$ cat src/rtl/seg_pkg.sv
// Shared definitions for the multiplexed seven-segment scan controller:
// state encoding, anode idle pattern and default timing.
package seg_pkg;

  localparam logic [1:0] ST_IDLE  = 2'd0;
  localparam logic [1:0] ST_BLANK = 2'd1;
  localparam logic [1:0] ST_SHOW  = 2'd2;

  localparam logic [7:0] ANODES_OFF = 8'hFF;

  localparam int DWELL_DEF = 50000;
  localparam int GUARD_DEF = 500;

endpackage

$ cat src/rtl/led.sv
// Hex nibble to seven-segment decoder, segments a..g active-high, bit6 = a.
module led (
  input  logic [3:0] hex,
  output logic [6:0] seg
);

  always_comb begin
    // NOTE: a default before the case keeps this purely combinational (no latch).
    seg = 7'b0000000;
    case (hex)
      4'h0: seg = 7'b1111110;
      4'h1: seg = 7'b0110000;
      4'h2: seg = 7'b1101101;
      4'h3: seg = 7'b1111001;
      4'h4: seg = 7'b0110011;
      4'h5: seg = 7'b1011011;
      4'h6: seg = 7'b1011111;
      4'h7: seg = 7'b1110000;
      4'h8: seg = 7'b1111111;
      4'h9: seg = 7'b1111011;
      4'hA: seg = 7'b1110111;
      4'hB: seg = 7'b0011111;
      4'hC: seg = 7'b1001110;
      4'hD: seg = 7'b0111101;
      4'hE: seg = 7'b1001111;
      4'hF: seg = 7'b1000111;
      default: seg = 7'b0000000;
    endcase
  end

endmodule

$ cat src/rtl/seg_scan_ctrl.sv
// Multiplexed seven-segment scanner with guard blanking, leading-zero
// suppression and a double-buffered frame that only swaps at frame start.
module seg_scan_ctrl
  import seg_pkg::*;
#(
  parameter int N_DIGITS = 8,
  parameter int DWELL    = DWELL_DEF,
  parameter int GUARD    = GUARD_DEF
) (
  input  logic        clk,
  input  logic        rst,
  input  logic        enable,
  input  logic        load,
  input  logic [31:0] data_in,
  input  logic [7:0]  dp_in,
  input  logic        lz_en,
  output logic [7:0]  an,
  output logic [6:0]  seg,
  output logic        dp,
  output logic        ack,
  output logic        pending
);

  localparam int MAXC = (DWELL > GUARD) ? DWELL : GUARD;
  localparam int CW   = (MAXC > 1) ? $clog2(MAXC) : 1;
  localparam logic [2:0]    LAST      = 3'(N_DIGITS - 1);
  localparam logic [CW-1:0] GUARD_END = CW'(GUARD - 1);
  localparam logic [CW-1:0] DWELL_END = CW'(DWELL - 1);

  logic [1:0]    state, state_n;
  logic [2:0]    idx, idx_n;
  logic [CW-1:0] cnt, cnt_n;
  logic          frame_start, commit;
  logic [31:0]   disp_data, pend_data;
  logic [7:0]    disp_dp, pend_dp;
  logic          lz_q;
  logic [2:0]    top_nz;
  logic [3:0]    cur_nib;
  logic [6:0]    dec_seg;

  always_comb begin
    state_n     = state;
    idx_n       = idx;
    cnt_n       = cnt + CW'(1);
    frame_start = 1'b0;
    if (!enable) begin
      state_n = ST_IDLE;
      idx_n   = 3'd0;
      cnt_n   = '0;
    end else begin
      case (state)
        ST_IDLE: begin
          state_n     = ST_BLANK;
          idx_n       = 3'd0;
          cnt_n       = '0;
          frame_start = 1'b1;
        end
        ST_BLANK: begin
          if (cnt == GUARD_END) begin
            state_n = ST_SHOW;
            cnt_n   = '0;
          end
        end
        ST_SHOW: begin
          if (cnt == DWELL_END) begin
            state_n = ST_BLANK;
            cnt_n   = '0;
            if (idx == LAST) begin
              idx_n       = 3'd0;
              frame_start = 1'b1;
            end else begin
              idx_n = idx + 3'd1;
            end
          end
        end
        default: begin
          state_n = ST_IDLE;
          idx_n   = 3'd0;
          cnt_n   = '0;
        end
      endcase
    end
  end

  // Swapping buffers only at frame start is what keeps a frame from tearing.
  assign commit = frame_start & pending;

  always_ff @(posedge clk) begin
    if (rst) begin
      state     <= ST_IDLE;
      idx       <= 3'd0;
      cnt       <= '0;
      disp_data <= '0;
      disp_dp   <= '0;
      pend_data <= '0;
      pend_dp   <= '0;
      pending   <= 1'b0;
      ack       <= 1'b0;
      lz_q      <= 1'b0;
    end else begin
      // NOTE: non-blocking so the commit reads the old pending frame even when
      // a load lands on the same edge.
      state <= state_n;
      idx   <= idx_n;
      cnt   <= cnt_n;
      ack   <= commit;
      lz_q  <= lz_en;
      if (commit) begin
        disp_data <= pend_data;
        disp_dp   <= pend_dp;
      end
      if (load) begin
        pend_data <= data_in;
        pend_dp   <= dp_in;
        pending   <= 1'b1;
      end else if (commit) begin
        pending <= 1'b0;
      end
    end
  end

  // Most significant nonzero displayed digit; digit 0 is the floor.
  always_comb begin
    top_nz = 3'd0;
    for (int i = 1; i < N_DIGITS; i++) begin
      if (disp_data[4*i +: 4] != 4'd0) top_nz = 3'(i);
    end
  end

  assign cur_nib = disp_data[{idx, 2'b00} +: 4];

  led u_led (
    .hex (cur_nib),
    .seg (dec_seg)
  );

  always_comb begin
    an  = ANODES_OFF;
    seg = 7'b0000000;
    dp  = 1'b0;
    if (state == ST_SHOW && !(lz_q && (idx > top_nz))) begin
      an[idx] = 1'b0;
      seg     = dec_seg;
      dp      = disp_dp[idx];
    end
  end

endmodule

$ cat config.mk
export PLATFORM = ihp-sg13g2
export DESIGN_NAME = seg_scan_ctrl
export DESIGN_NICKNAME = d
export VERILOG_FILES = /design/src/rtl/seg_pkg.sv /design/src/rtl/led.sv /design/src/rtl/seg_scan_ctrl.sv
export SDC_FILE = /design/constraint.sdc
export NUM_CORES = 1
export LEC_CHECK = 0
export ABC_AREA = 1
export BUFFER_PORTS_ARGS = -buffer_cell sg13g2_buf_2
export CORE_MARGIN = 35
export CORE_UTILIZATION = 25
export DETAILED_ROUTE_END_ITERATION = 8
export SYNTH_ARGS = -nofsm -noshare
export SYNTH_HDL_FRONTEND = slang
export SYNTH_SLANG_ARGS = --single-unit
$ cat constraint.sdc
create_clock -name clk -period 1.1 [get_ports clk]
set_input_delay 0.11 -clock clk [delete_from_list [all_inputs] [get_ports clk]]
set_output_delay 0.11 -clock clk [all_outputs]
set_load 0.02 [all_outputs]
# After elaboration in Yosys (flattened, before gate mapping)
# Memory sizes are Yosys's and may differ from the RTL's.
# Cells that the tools add are included.
word_totals:
  reg_bits: 104
  mem_bits_ro: 112
  input_bits: 45
  output_inout_bits: 18
  word_cells: 73
  mem_count: 1
op_classes:
  n_addsub: 2
  n_lt_le_gt_ge: 3
  eq_ne: 7
  shift: 1
  muxes: 29
  n_bitwise: 4
  reduce_logical: 16
mem_list:
  columns: ["memory", "depth", "word_bits", "rd", "rd_ports_with_merged_regs", "wr", "line", "source"]
  rows:
  - ["(no name shown)", 16, 7, 1, 0, 0, "led.sv:10", "case (hex)"]
ops:
  columns: ["op", "n"]
  rows:
  - ["$mux 16", 2]
  - ["$pmux 16 s2", 1]
  - ["$shiftx 32x6->4", 1]
  - ["$reduce_bool 4->1", 7]
  - ["$mux 3", 8]
  - ["$add 16x1->16 const B", 1]
  - ["$eq 16x16->1 const B", 1]
  - ["$eq 16x9->1 const B", 1]
  - ["$mux 1", 9]
  - ["$mux 8", 1]
  - ["$not 8->8", 1]
  - ["$mux 7", 1]
  - ["$pmux 2 s3", 1]
  - ["$pmux 3 s2", 1]
  - ["$lt 3x4->1 const B", 1]
  - ["$mux 2", 2]
  - ["$ne 2x2->1 const B", 2]
  - ["$reduce_and 2->1", 2]
  - ["$add 3x1->3 const B", 1]
  - ["$bmux 1 s3", 1]
  - ["$demux 1 s3", 1]
  - ["$eq 3x3->1 const B", 1]
  - ["$ge 3x1->1 const B", 1]
  - ["$gt 3x3->1", 1]
  - ["other kinds (10)", 13]

# Longest topological paths before layout
# Gate-level depths: netlist of run 1.
logic_depth:
  depth_word: 13
  ltp_mapped: 13
  mapped_depth_nobuf: 12

# Modules after synthesis
# A second synthesis of run 1 with hierarchy kept.
hier_totals:
  hier_cells: 614
  hier_area_um2: 9285.3
modules_own_cells:
  columns: ["mod", "n_inst", "cells_per_inst", "area_each_um2", "seq_area_each_um2"]
  rows:
  - ["seg_scan_ctrl", 1, 576, 8955.2, 5094.8]
  - ["led", 1, 38, 330.2, 0.0]

# Least setup slack after synthesis of run 1
# Ideal clock, no wire load.
synth_path:
  path_kind: "register to output"
  startpoint: "register idx[0]"
  endpoint: "output seg[0]"
  t_arrival_ns: 1.102
  t_required_ns: 0.990
  path_slack_ns: -0.112
  path_stages_with_launch: 12
  path_buffers: 2
  path_cell_list: "dfrbpq_1 > buf_8 > nor2_2 > buf_8 > nand2_1 > nand3_1 > nor2_1 > nor2_2 > inv_4 > nor2_2 > nor3_1 > nor3_1"
synth_between:
  elab_chain_len: 5
  elab_cells_between_ends: 7
  classes_between: "1 x order compare; 1 x shift; 1 x mux; 3 x reduce/logical; 1 x memory"
synth_rtl:
  columns: ["element", "line", "source"]
  rows:
  - ["start, declared", "seg_scan_ctrl.sv:31", "logic [2:0] idx, idx_n;"]
  - ["start signal, assigned", "seg_scan_ctrl.sv:104", "idx <= idx_n;"]
  - ["parallel branches: the longest is 4 deep, another holds $mem_v2 16x7", null, null]
  - ["$mux 7 *", "seg_scan_ctrl.sv:141", "if (state == ST_SHOW && !(lz_q && (idx > top_nz))) begin"]
  - ["end, declared", "seg_scan_ctrl.sv:18", "output logic [6:0] seg,"]
# Every way passes the cells marked *.

# Worst setup path after layout of run 1
layout_path:
  startpoint: "register idx[1]"
  endpoint: "output seg[4]"
# The elaborated chain is that of the path after synthesis.

==> results of run 1 <==
metrics by stage:
step | power (W) | setup slack, ns | area (sq um) | util
4_1_cts | 0.00985 | -0.527 | 14900 | 0.392
6_report | 0.00984 | -0.524 | 15500 | 0.405
3_5_place_dp | 0.00610 | -0.333 | 12200 | 0.320
5_1_grt | 0.0102 | -0.625 | 15500 | 0.405
3_3_place_gp | 0.00608 | -0.292 | 12200 | 0.320
2_1_floorplan | 0.00583 | -0.0450 | 10600 | -
power by group through the flow:
stage,clock [W],combinational [W],sequential [W]
after CTS,0.00353,0.000885,0.00544
after floorplan,0,0.000391,0.00544
after global placement,0,0.000613,0.00547
after detailed placement,0,0.000624,0.00547
after global routing,0.00367,0.00105,0.00545
final,0.00345,0.000953,0.00544
layout make-up:
| cell class | count | area, sq um | share of cell area |
|---|---|---|---|
| Clock inverter | 8 | 43.5 | 0.00282 |
| Clock buffer | 24 | 800 | 0.0518 |
| Sequential cell | 104 | 5110 | 0.330 |
| Tie cell | 104 | 755 | 0.0488 |
| Multi-Input combinational cell | 445 | 4620 | 0.299 |
| Inverter | 72 | 479 | 0.0310 |
| Timing Repair Buffer | 300 | 3650 | 0.236 |
cells by family after synthesis:
group / synth area share
compound gates: 0.111
xor+xnor: 0.00887
buf+inv: 0.0872
flops: 0.519
other cells: 0.000739
simple gates: 0.274
worst max path at each step:
stage                      start     end  slack [ns]  depth (start not counted)
after floorplan           idx[1]  seg[3]       -0.05                         12
after detailed placement  idx[0]  seg[6]       -0.33                         13
after global routing      idx[0]  seg[5]       -0.63                         12
after CTS                 idx[0]  seg[4]       -0.53                         11
final                     idx[1]  seg[4]       -0.52                         10
after global placement    idx[0]  seg[6]       -0.29                         13
cell usage in the layout, fill, tap and decap left out, drive strengths merged:
cell / synthesis / layout
nor4: 5 / 5
dfrbpq: 104 / 104
nor3: 62 / 62
xnor2: 4 / 4
inv: 72 / 80
nand3: 25 / 25
a22oi: 1 / 1
nor2: 126 / 126
nor2b: 13 / 13
and3: 2 / 2
nand2: 80 / 80
buf: 34 / 282
a21oi: 60 / 60
a221oi: 2 / 2
dlygate4sd3: 0 / 42
nand3b: 1 / 1
o21ai: 51 / 51
a21o: 3 / 3
and2: 3 / 3
nand4: 1 / 1
nand2b: 4 / 4
tiehi: 1 / 104
xor2: 2 / 2
worst register-to-register path, delay by kind of cell, from the launching register on:
family / cells / stage delay [ns]
flip-flops: 1 / 0.19
AND/OR/NAND/NOR: 9 / 0.67
buffers and inverters: 3 / 0.28
registers in the layout, summed over array words and instances, names as in the netlist:
name / count
disp_dp: 8
idx: 3
disp_data: 32
pend_dp: 8
ack: 1
cnt: 16
state: 2
pend_data: 32
lz_q: 1
pending: 1
layer usage:
| layer | global-route usage | wire, microns | vias up |
|---|---|---|---|
| Metal1 | - | - | 2914 |
| Metal2 | 0.106 | 13500 | 2245 |
| Metal3 | 0.0654 | 9510 | 73 |
| Metal4 | 0.00152 | 467 | 0 |
| Metal5 | 0 | 0 | - |
what timing repair did:
| item | in CTS | in global routing |
|---|---|---|
| hold buffers | 42 | 0 |
| setup buffers | 27 | 9 |
| pin swaps | 44 | 49 |
| resized for setup | 158 | 95 |
| endpoints found under the hold margin | 42 | 0 |
| endpoints found under the setup margin | 73 | 82 |
==> run_results.csv, run 1 <==
group,metric,value,unit
placement,place_hpwl,17600,microns
finish,diodes,0,
pwr,sw_frac_of_total,0.176,
synth,synthCells,656,
synth,synthTopCellsByArea,"dfrbpq_1 52%, nor2_1 8.9%, a21oi_1 5.5%",
synth,synth_top_area_cell,"dfrbpq_1",
clock_network,cts_root_buffer,"buf_8",
clock_network,tritoncts,"built",
timing,fin_crit,1.62,ns
global_route,grt_pass1_wl,35700,microns
timing,hold_viol_final,0,
global_route,antenna_found_initial,0,
worst_setup_path,path_buf_inv,3,
worst_setup_path,crit_family,"simple AND/OR/NAND/NOR gates",
route,via_count,5232,
worst_setup_path,crit_path_max_incr_delay,0.23,ns
clock_network,clockBufferDepth,2,
hold_path,hold_start,"enable",
synth,ys_warn_count,1,
die,ios,63,
worst_setup_path,cp.arrival,1.51,ns
route,first_pass_iters,5,
synth,synth_most_common_cell,"nor2_1",
timing,whs,0.174,ns
route,drcViolationCount,0,
pwr,p_clk_frac,0.350,
run_status,status,"finished, violations left",
worst_setup_path,r2r_end,"disp_data[6]",
route,routed_wl,23500,microns
timing,fmax,0.616,GHz
worst_setup_path,critPathMaxFanout,8,
synth,synth-seq-cells,104,
worst_setup_path,crit_required,0.99,ns
timing,setup_viol,74,
pwr,powerDensity,636,nW/um^2
route,post_drt_wl_per_cell,22.2,microns
worst_setup_path,crit_type,"reg -> out",
worst_setup_path,rrSetupSlack,-0.15,ns
pwr,peakVddDrop,18600,uV
clock_network,clkLatencyLatePin,0.30,ns
worst_setup_path,crit-reg2reg-launch,"cnt[8]",
finish,drive_above_1_share,0.327,
finish,final_cells,1057,
worst_setup_path,worst-r2r-cell-count,12,
worst_setup_path,worst_setup_path_start_kind,"flop",
pwr,p_sw,0.00173,W
synth,yosysTopAreaCellShare,0.519,
synth,syn_area,9820,sq um
synth,synth_cell_types,31,
placement,io_buffers,62,
synth,synth_top_cells_by_count,"120 x nor2_1, 104 x dfrbpq_1, 70 x nand2_1",
global_route,grt_max_degree,17,
timing,fin_crit_sh,1.48,
die,start_util,0.257,
finish,fin_nets,1089,
die,die_y,268,microns
global_route,grt_overflow,0,
clock_network,cts.clk_slew.worst_paths,0.03,ns
global_route,grt.total_usage,0.0423,
timing,drv_fanout,1,
timing,maxSlewViolCount,0,
pwr,p_leak,1530,nW
finish,area_growth,57.5,%
timing,clock_skew,0.0103,ns
clock_network,numCtsBuffers,17,
timing,finalSetupTns,-12.98,ns
pwr,intPower,0.00811,W
clock_network,clock_sinks,104,
pwr,combPwrFrac,0.097,
route,viasPerCell,4.95,
die,rows,51,
die,die_w,268,microns
synth,synth-seq-area-share,0.519,
route,drtIter0Drc,182,
hold_path,hold_depth,5,
finish,fillCellCount,2346,
run_status,violations,"fanout limit, setup timing",
placement,placed_cells,956,
pwr,p_seq_frac,0.553,
synth,syn_area_per_cell,15.0,sq um
timing,relSlewSlack,0.897,
die,num_tap_cells,0,
global_route,grt_pass1_vias,5556,
worst_setup_path,crit_chain,"buf_4 -> nand3_1 -> nor2b_1 -> nand2_1 -> nand2_2 -> buf_2 -> nor2_2 -> a21o_1 -> a21oi_2 -> buf_8",
die,die_area,71900,sq um
die,core,38100,sq um
worst_setup_path,cpMaxStageDelayCell,"dfrbpq_2",
placement,gp_congestion,0.508,
worst_setup_path,end_kind,"output port",
timing,finalWorstSetupSlack,-0.524,ns
timing,worstMarginPinSlew,0.257,ns
hold_path,hp-class,"in -> reg",
clock_network,htreeDepth,4,
synth,synth_ff_type,"dfrbpq_1",
run,drv_cap,0,
hold_path,hold_path_end,"cnt[10]",
route,ant_nets,0,
timing,grt_setup_unrepaired,"yes",
Note: power is estimated with default switching activity, not from simulation.
==> inputs of run 2 (changes only) <==
- PLACE_DENSITY: default -> 0.44
==> run_results.csv, run 2 (synthesis results as in run 1) <==
group,metric,value,unit
route,viasPerCell,4.78,
clock_network,tritoncts,"built",
worst_setup_path,crit_type,"reg -> out",
worst_setup_path,crit_required,0.99,ns
die,start_util,0.257,
route,ant_nets,0,
finish,area_growth,61.2,%
clock_network,clkLatencyLatePin,0.30,ns
die,core,38100,sq um
finish,final_cell_mix,"160 x buf_1, 104 x tiehi, 93 x dfrbpq_1, 88 x nor2_2, 73 x buf_2",
global_route,grt_pass1_wl,35500,microns
hold_path,hold_start,"load",
global_route,grt.total_usage,0.0427,
clock_network,cts.clk_slew.worst_paths,0.03,ns
worst_setup_path,rrSetupSlack,-0.19,ns
timing,worstMarginPinSlew,0.251,ns
worst_setup_path,worst-r2r-cell-count,13,
route,drcViolationCount,0,
finish,largest_registers,"disp_data: 32 flops, pend_data: 32 flops, cnt: 16 flops",
timing,setup_viol,73,
clock_network,numCtsBuffers,17,
placement,dp_slack,-0.313,ns
die,die_w,268,microns
hold_path,hp-class,"in -> reg",
finish,final_common_cell,"buf_1",
pwr,peakVddDrop,12100,uV
worst_setup_path,crit-reg2reg-launch,"cnt[6]",
worst_setup_path,path_buf_inv,4,
global_route,antenna_found_initial,0,
die,die_area,71900,sq um
timing,clock_skew,0.00401,ns
die,die_y,268,microns
timing,finalWorstSetupSlack,-0.543,ns
timing,relSlewSlack,0.900,
clock_network,clockBufferDepth,2,
worst_setup_path,crit_chain,"buf_2 -> nand2_2 -> o21ai_1 -> nand2b_1 -> nand2_2 -> buf_1 -> o21ai_1 -> buf_1 -> a21oi_2 -> buf_4",
die,ios,63,
run_status,violations,"fanout limit, setup timing",
pwr,p_leak,1500,nW
route,routed_wl,23000,microns
global_route,grt_max_degree,17,
worst_setup_path,r2r_end,"disp_data[21]",
die,rows,51,
placement,gp_congestion,0.499,
hold_path,hold_depth,2,
worst_setup_path,critPathMaxFanout,7,
pwr,powerDensity,623,nW/um^2
route,via_count,5154,
finish,diodes,0,
worst_setup_path,crit_family,"buffers and inverters",
die,num_tap_cells,0,
clock_network,htreeDepth,4,
placement,place_hpwl,17600,microns
global_route,grt_overflow,0,
worst_setup_path,crit_path_max_incr_delay,0.25,ns
timing,drv_fanout,1,
worst_setup_path,cp.arrival,1.53,ns
run,drv_cap,0,
timing,fin_crit,1.64,ns
worst_setup_path,cpMaxStageDelayCell,"dfrbpq_2",
finish,fin_nets,1111,
route,drtIter0Drc,178,
hold_path,hold_path_end,"pend_data[17]",
finish,drive_above_1_share,0.326,
global_route,grt_pass1_vias,5626,
timing,hold_viol_final,0,
timing,maxSlewViolCount,0,
route,post_drt_wl_per_cell,21.3,microns
timing,grt_setup_unrepaired,"yes",
worst_setup_path,end_kind,"output port",
timing,fmax,0.609,GHz
clock_network,cts_root_buffer,"buf_8",
run_status,status,"finished, violations left",
clock_network,clock_sinks,104,
finish,final_util,0.415,
finish,stdcell_area,15800,sq um
placement,io_buffers,62,
route,first_pass_iters,4,
timing,fin_crit_sh,1.49,
timing,finalSetupTns,-15.15,ns
worst_setup_path,worst_setup_path_start_kind,"flop",
placement,postPlaceCellArea,12200,sq um
-- run 2: cell count changes in the layout (fill, tap and decap cells not counted), moves of 4 or more --
cell,previous run,this run
dfrbpq_1,97,93
buf_8,25,37
nand2_1,32,41
buf_1,149,160
nand2_2,48,39
a21oi_1,49,53
a21oi_2,11,7
dfrbpq_2,7,11
-- run 2: where the power goes --
part | switching [W] | internal (W) | total (W)
Sequential | 0.0000928 | 0.00535 | 0.00544
Combinational | 0.000443 | 0.000508 | 0.000951
Clock | 0.00119 | 0.00227 | 0.00346
-- run 2: routing by layer --
| metal | wire (microns) | vias to the layer above | global-route usage |
|---|---|---|---|
| Metal5 | 0 | - | 0 |
| Metal2 | 12500 | 2167 | 0.102 |
| Metal1 | - | 2946 | - |
| Metal4 | 232 | 0 | 0 |
| Metal3 | 10300 | 41 | 0.0720 |
-- run 2: per-stage QoR --
stage | hold WS (ns) | instances | power (W)
3_3_place_gp | 0.276 | 957 | 0.00610
3_5_place_dp | 0.278 | 957 | 0.00609
2_1_floorplan | 0.200 | 759 | 0.00583
6_report | 0.0592 | 1079 | 0.00985
4_1_cts | 0.0512 | 1072 | 0.00988
5_1_grt | 0.0614 | 1079 | 0.0102
-- run 2: layout make-up --
class	instances	area [sq um]
clock buffer	24	800
tie	104	755
inverter	72	470
multi-input combinational	445	4580
clock inverter	8	43.5
fill	2433	22300
timing repair buffer	322	4060
sequential	104	5110
-- run 2: what timing repair did --
action | CTS | global route
gates resized for setup | 163 | 106
hold buffers | 41 | 0
pin swaps | 32 | 49
setup endpoints to repair | 76 | 77
endpoints found under the hold margin | 41 | 0
setup buffers | 45 | 22
-- run 2: worst reg2reg max path: stages (launching register included) --
cell	delay, ns
dfrbpq_1	0.18
inv_2	0.05
nor3_1	0.15
nand2_2	0.08
nor3_2	0.13
nand2_2	0.07
nand2_2	0.04
nand2_2	0.06
buf_8	0.10
inv_16	0.04
buf_16	0.08
buf_16	0.07
nor2_2	0.03
nor3_2	0.07
-- run 2: worst max-delay path by stage --
stage	start	endpoint	slack [ns]	cells past startpoint
6_report	idx[0]	seg[1]	-0.54	10
4_1_cts	idx[0]	seg[5]	-0.55	10
3_3_place_gp	idx[0]	seg[6]	-0.31	13
5_1_grt	idx[1]	seg[5]	-0.68	13
3_5_place_dp	idx[0]	seg[6]	-0.31	13
2_1_floorplan	idx[1]	seg[3]	-0.05	12
==> inputs of run 3 (changes only) <==
==> constraint.sdc (replaced) <==
create_clock -name clk -period 1.4 [get_ports clk]
set_input_delay 0.21 -clock clk [delete_from_list [all_inputs] [get_ports clk]]
set_output_delay 0.21 -clock clk [all_outputs]
set_load 0.02 [all_outputs]
==> run_results.csv, run 3 (synthesis results as in run 1) <==
group,metric,value,unit
run_status,status,"finished, violations left",
run_status,violations,"fanout limit, setup timing",
route,via_count,4705,
route,first_pass_iters,4,
worst_setup_path,rrSetupSlack,0.12,ns
die,start_util,0.257,
worst_setup_path,cpMaxStageDelayCell,"dfrbpq_2",
timing,grt_setup_unrepaired,"yes",
worst_setup_path,crit_start,"idx[0]",
finish,fin_nets,982,
pwr,powerDensity,562,nW/um^2
worst_setup_path,critPathMaxFanout,7,
clock_network,clock_sinks,104,
worst_setup_path,path_common_cell,"nand2_1",
placement,gp_congestion,0.502,
worst_setup_path,crit_chain,"buf_8 -> inv_8 -> buf_8 -> nand3_1 -> nand2_1 -> nor2b_1 -> nand2b_1 -> nand2_2 -> buf_1 -> nand2_1 -> nand2_1 -> nand2_1 -> nand2_1 -> nor2b_2 -> buf_8",
die,die_area,71900,sq um
hold_path,hp-class,"in -> reg",
route,drcViolationCount,0,
timing,setup_viol,16,
clock_network,cts.clk_slew.worst_paths,0.03,ns
placement,place_hpwl,17200,microns
pwr,peakVddDrop,23200,uV
timing,finalWorstSetupSlack,-0.346,ns
clock_network,cts_root_buffer,"buf_8",
worst_setup_path,crit_family,"simple AND/OR/NAND/NOR gates",
die,num_tap_cells,0,
die,core,38100,sq um
timing,worstMarginPinSlew,0.182,ns
timing,fin_crit,1.75,ns
clock_network,numCtsBuffers,17,
pwr,combPwrFrac,0.068,
finish,final_cell_mix,"104 x nor2_1, 104 x tiehi, 99 x dfrbpq_1, 93 x buf_1, 69 x inv_1",
timing,whs,0.0713,ns
clock_network,htreeDepth,4,
global_route,grt_overflow,0,
route,wl_metal3,10200,microns
die,rows,51,
global_route,grt_pass1_vias,5065,
worst_setup_path,cp.depth,15,
pwr,sw_frac_of_total,0.168,
placement,postPlaceCellArea,11600,sq um
route,wl_metal4,157,microns
timing,hold_viol_final,0,
worst_setup_path,cp.arrival,1.54,ns
pwr,p_leak,1600,nW
timing,fin_crit_sh,1.25,
route,ant_nets,0,
route,wl_metal2,11300,microns
die,die_w,268,microns
worst_setup_path,crit_end,"seg[3]",
timing,fmax,0.573,GHz
finish,diodes,0,
finish,largest_registers,"disp_data: 32 flops, pend_data: 32 flops, cnt: 16 flops",
clock_network,tritoncts,"built",
worst_setup_path,crit_required,1.19,ns
die,die_y,268,microns
clock_network,clockBufferDepth,2,
pwr,intPower,0.00615,W
placement,io_buffers,62,
worst_setup_path,end_kind,"output port",
worst_setup_path,crit_path_max_incr_delay,0.24,ns
finish,final_util,0.345,
global_route,grt_pass1_wl,32800,microns
finish,stdcell_area,13100,sq um
pwr,p_seq_frac,0.578,
die,ios,63,
timing,relSlewSlack,0.928,
finish,area_growth,34.0,%
route,drtIter0Drc,157,
hold_path,hold_depth,2,
worst_setup_path,worst-r2r-cell-count,12,
route,post_drt_wl_per_cell,22.9,microns
timing,clock_skew,0.00448,ns
finish,drive_above_1_share,0.213,
clock_network,hold_buffers,0,
global_route,grt_max_degree,17,
pwr,total_power,0.00739,W
global_route,grt.total_usage,0.0398,
route,viasPerCell,4.99,
pwr,p_sw,0.00124,W
route,routed_wl,21600,microns
run,drv_cap,0,
worst_setup_path,crit-reg2reg-launch,"cnt[8]",
global_route,antenna_found_initial,0,
worst_setup_path,path_buf_inv,5,
worst_setup_path,worst_setup_path_start_kind,"flop",
timing,drv_fanout,1,
timing,maxSlewViolCount,0,
placement,dp_slack,-0.140,ns
pwr,p_clk_frac,0.355,
worst_setup_path,crit_type,"reg -> out",
clock_network,clkLatencyLatePin,0.30,ns
worst_setup_path,r2r_end,"pending",
## run 3: cell types whose count changed in the layout (fill, tap and decap cells not counted), sizes merged
cell / previous run / this run
buf: 305 / 210
dlygate4sd3: 41 / 0
## run 3: worst reg2reg max path: stages, from the launching register on
cell      delay (ns)
dfrbpq_1        0.20
nand2_2         0.08
nor3_2          0.09
nand2_2         0.07
nor3_2          0.13
nand2_1         0.09
nand2_1         0.05
nand2_2         0.06
buf_8           0.10
buf_8           0.09
buf_1           0.09
a21oi_1         0.07
nor2_1          0.04
## run 3: repair_timing
action,CTS,global route
resized for setup,26,65
pin swaps,12,25
endpoints found under the hold margin,0,0
setup buffers,5,22
endpoints found under the setup margin,27,57
## run 3: metrics by stage
| stage | TNS, ns | std cells |
|---|---|---|
| 2_1_floorplan | 0 | 759 |
| 3_3_place_gp | -1.39 | 891 |
| 3_5_place_dp | -1.06 | 891 |
| 4_1_cts | -4.64 | 921 |
| 5_1_grt | -7.05 | 943 |
| 6_report | -4.93 | 943 |
## run 3: how the worst min path moves through the flow
| stage | startpoint | end | slack [ns] |
|---|---|---|---|
| 2_1_floorplan | cnt[0] | cnt[0] | 0.26 |
| 3_3_place_gp | cnt[0] | cnt[0] | 0.28 |
| 3_5_place_dp | cnt[0] | cnt[0] | 0.28 |
| 4_1_cts | dp_in[7] | pend_dp[7] | 0.04 |
| 5_1_grt | lz_en | lz_q | 0.04 |
| 6_report | lz_en | lz_q | 0.07 |
## run 3: metal layers
layer	up-vias	part of all wire	global-route usage
Metal4	0	0.0073	0
Metal5	-	0	0
Metal3	29	0.47	0.0718
Metal1	2686	-	-
Metal2	1990	0.52	0.0887
## run 3: power groups by stage
stage	logic, W	registers (W)	clock network, W
after global placement	0.000460	0.00430	0
final	0.000499	0.00427	0.00262
after global routing	0.000568	0.00428	0.00281
after CTS	0.000469	0.00427	0.00271
after floorplan	0.000301	0.00428	0
after detailed placement	0.000457	0.00430	0
## run 3: area by class of cell
class                   instances  area, sq um
clock inverters                 8         43.5
fillers                      2609        25000
flip-flops and latches        104         5100
multi-input cells             445         4040
inverters                      72          463
repair buffers                193         1990
tie cells                     104          755
clock buffers                  17          749
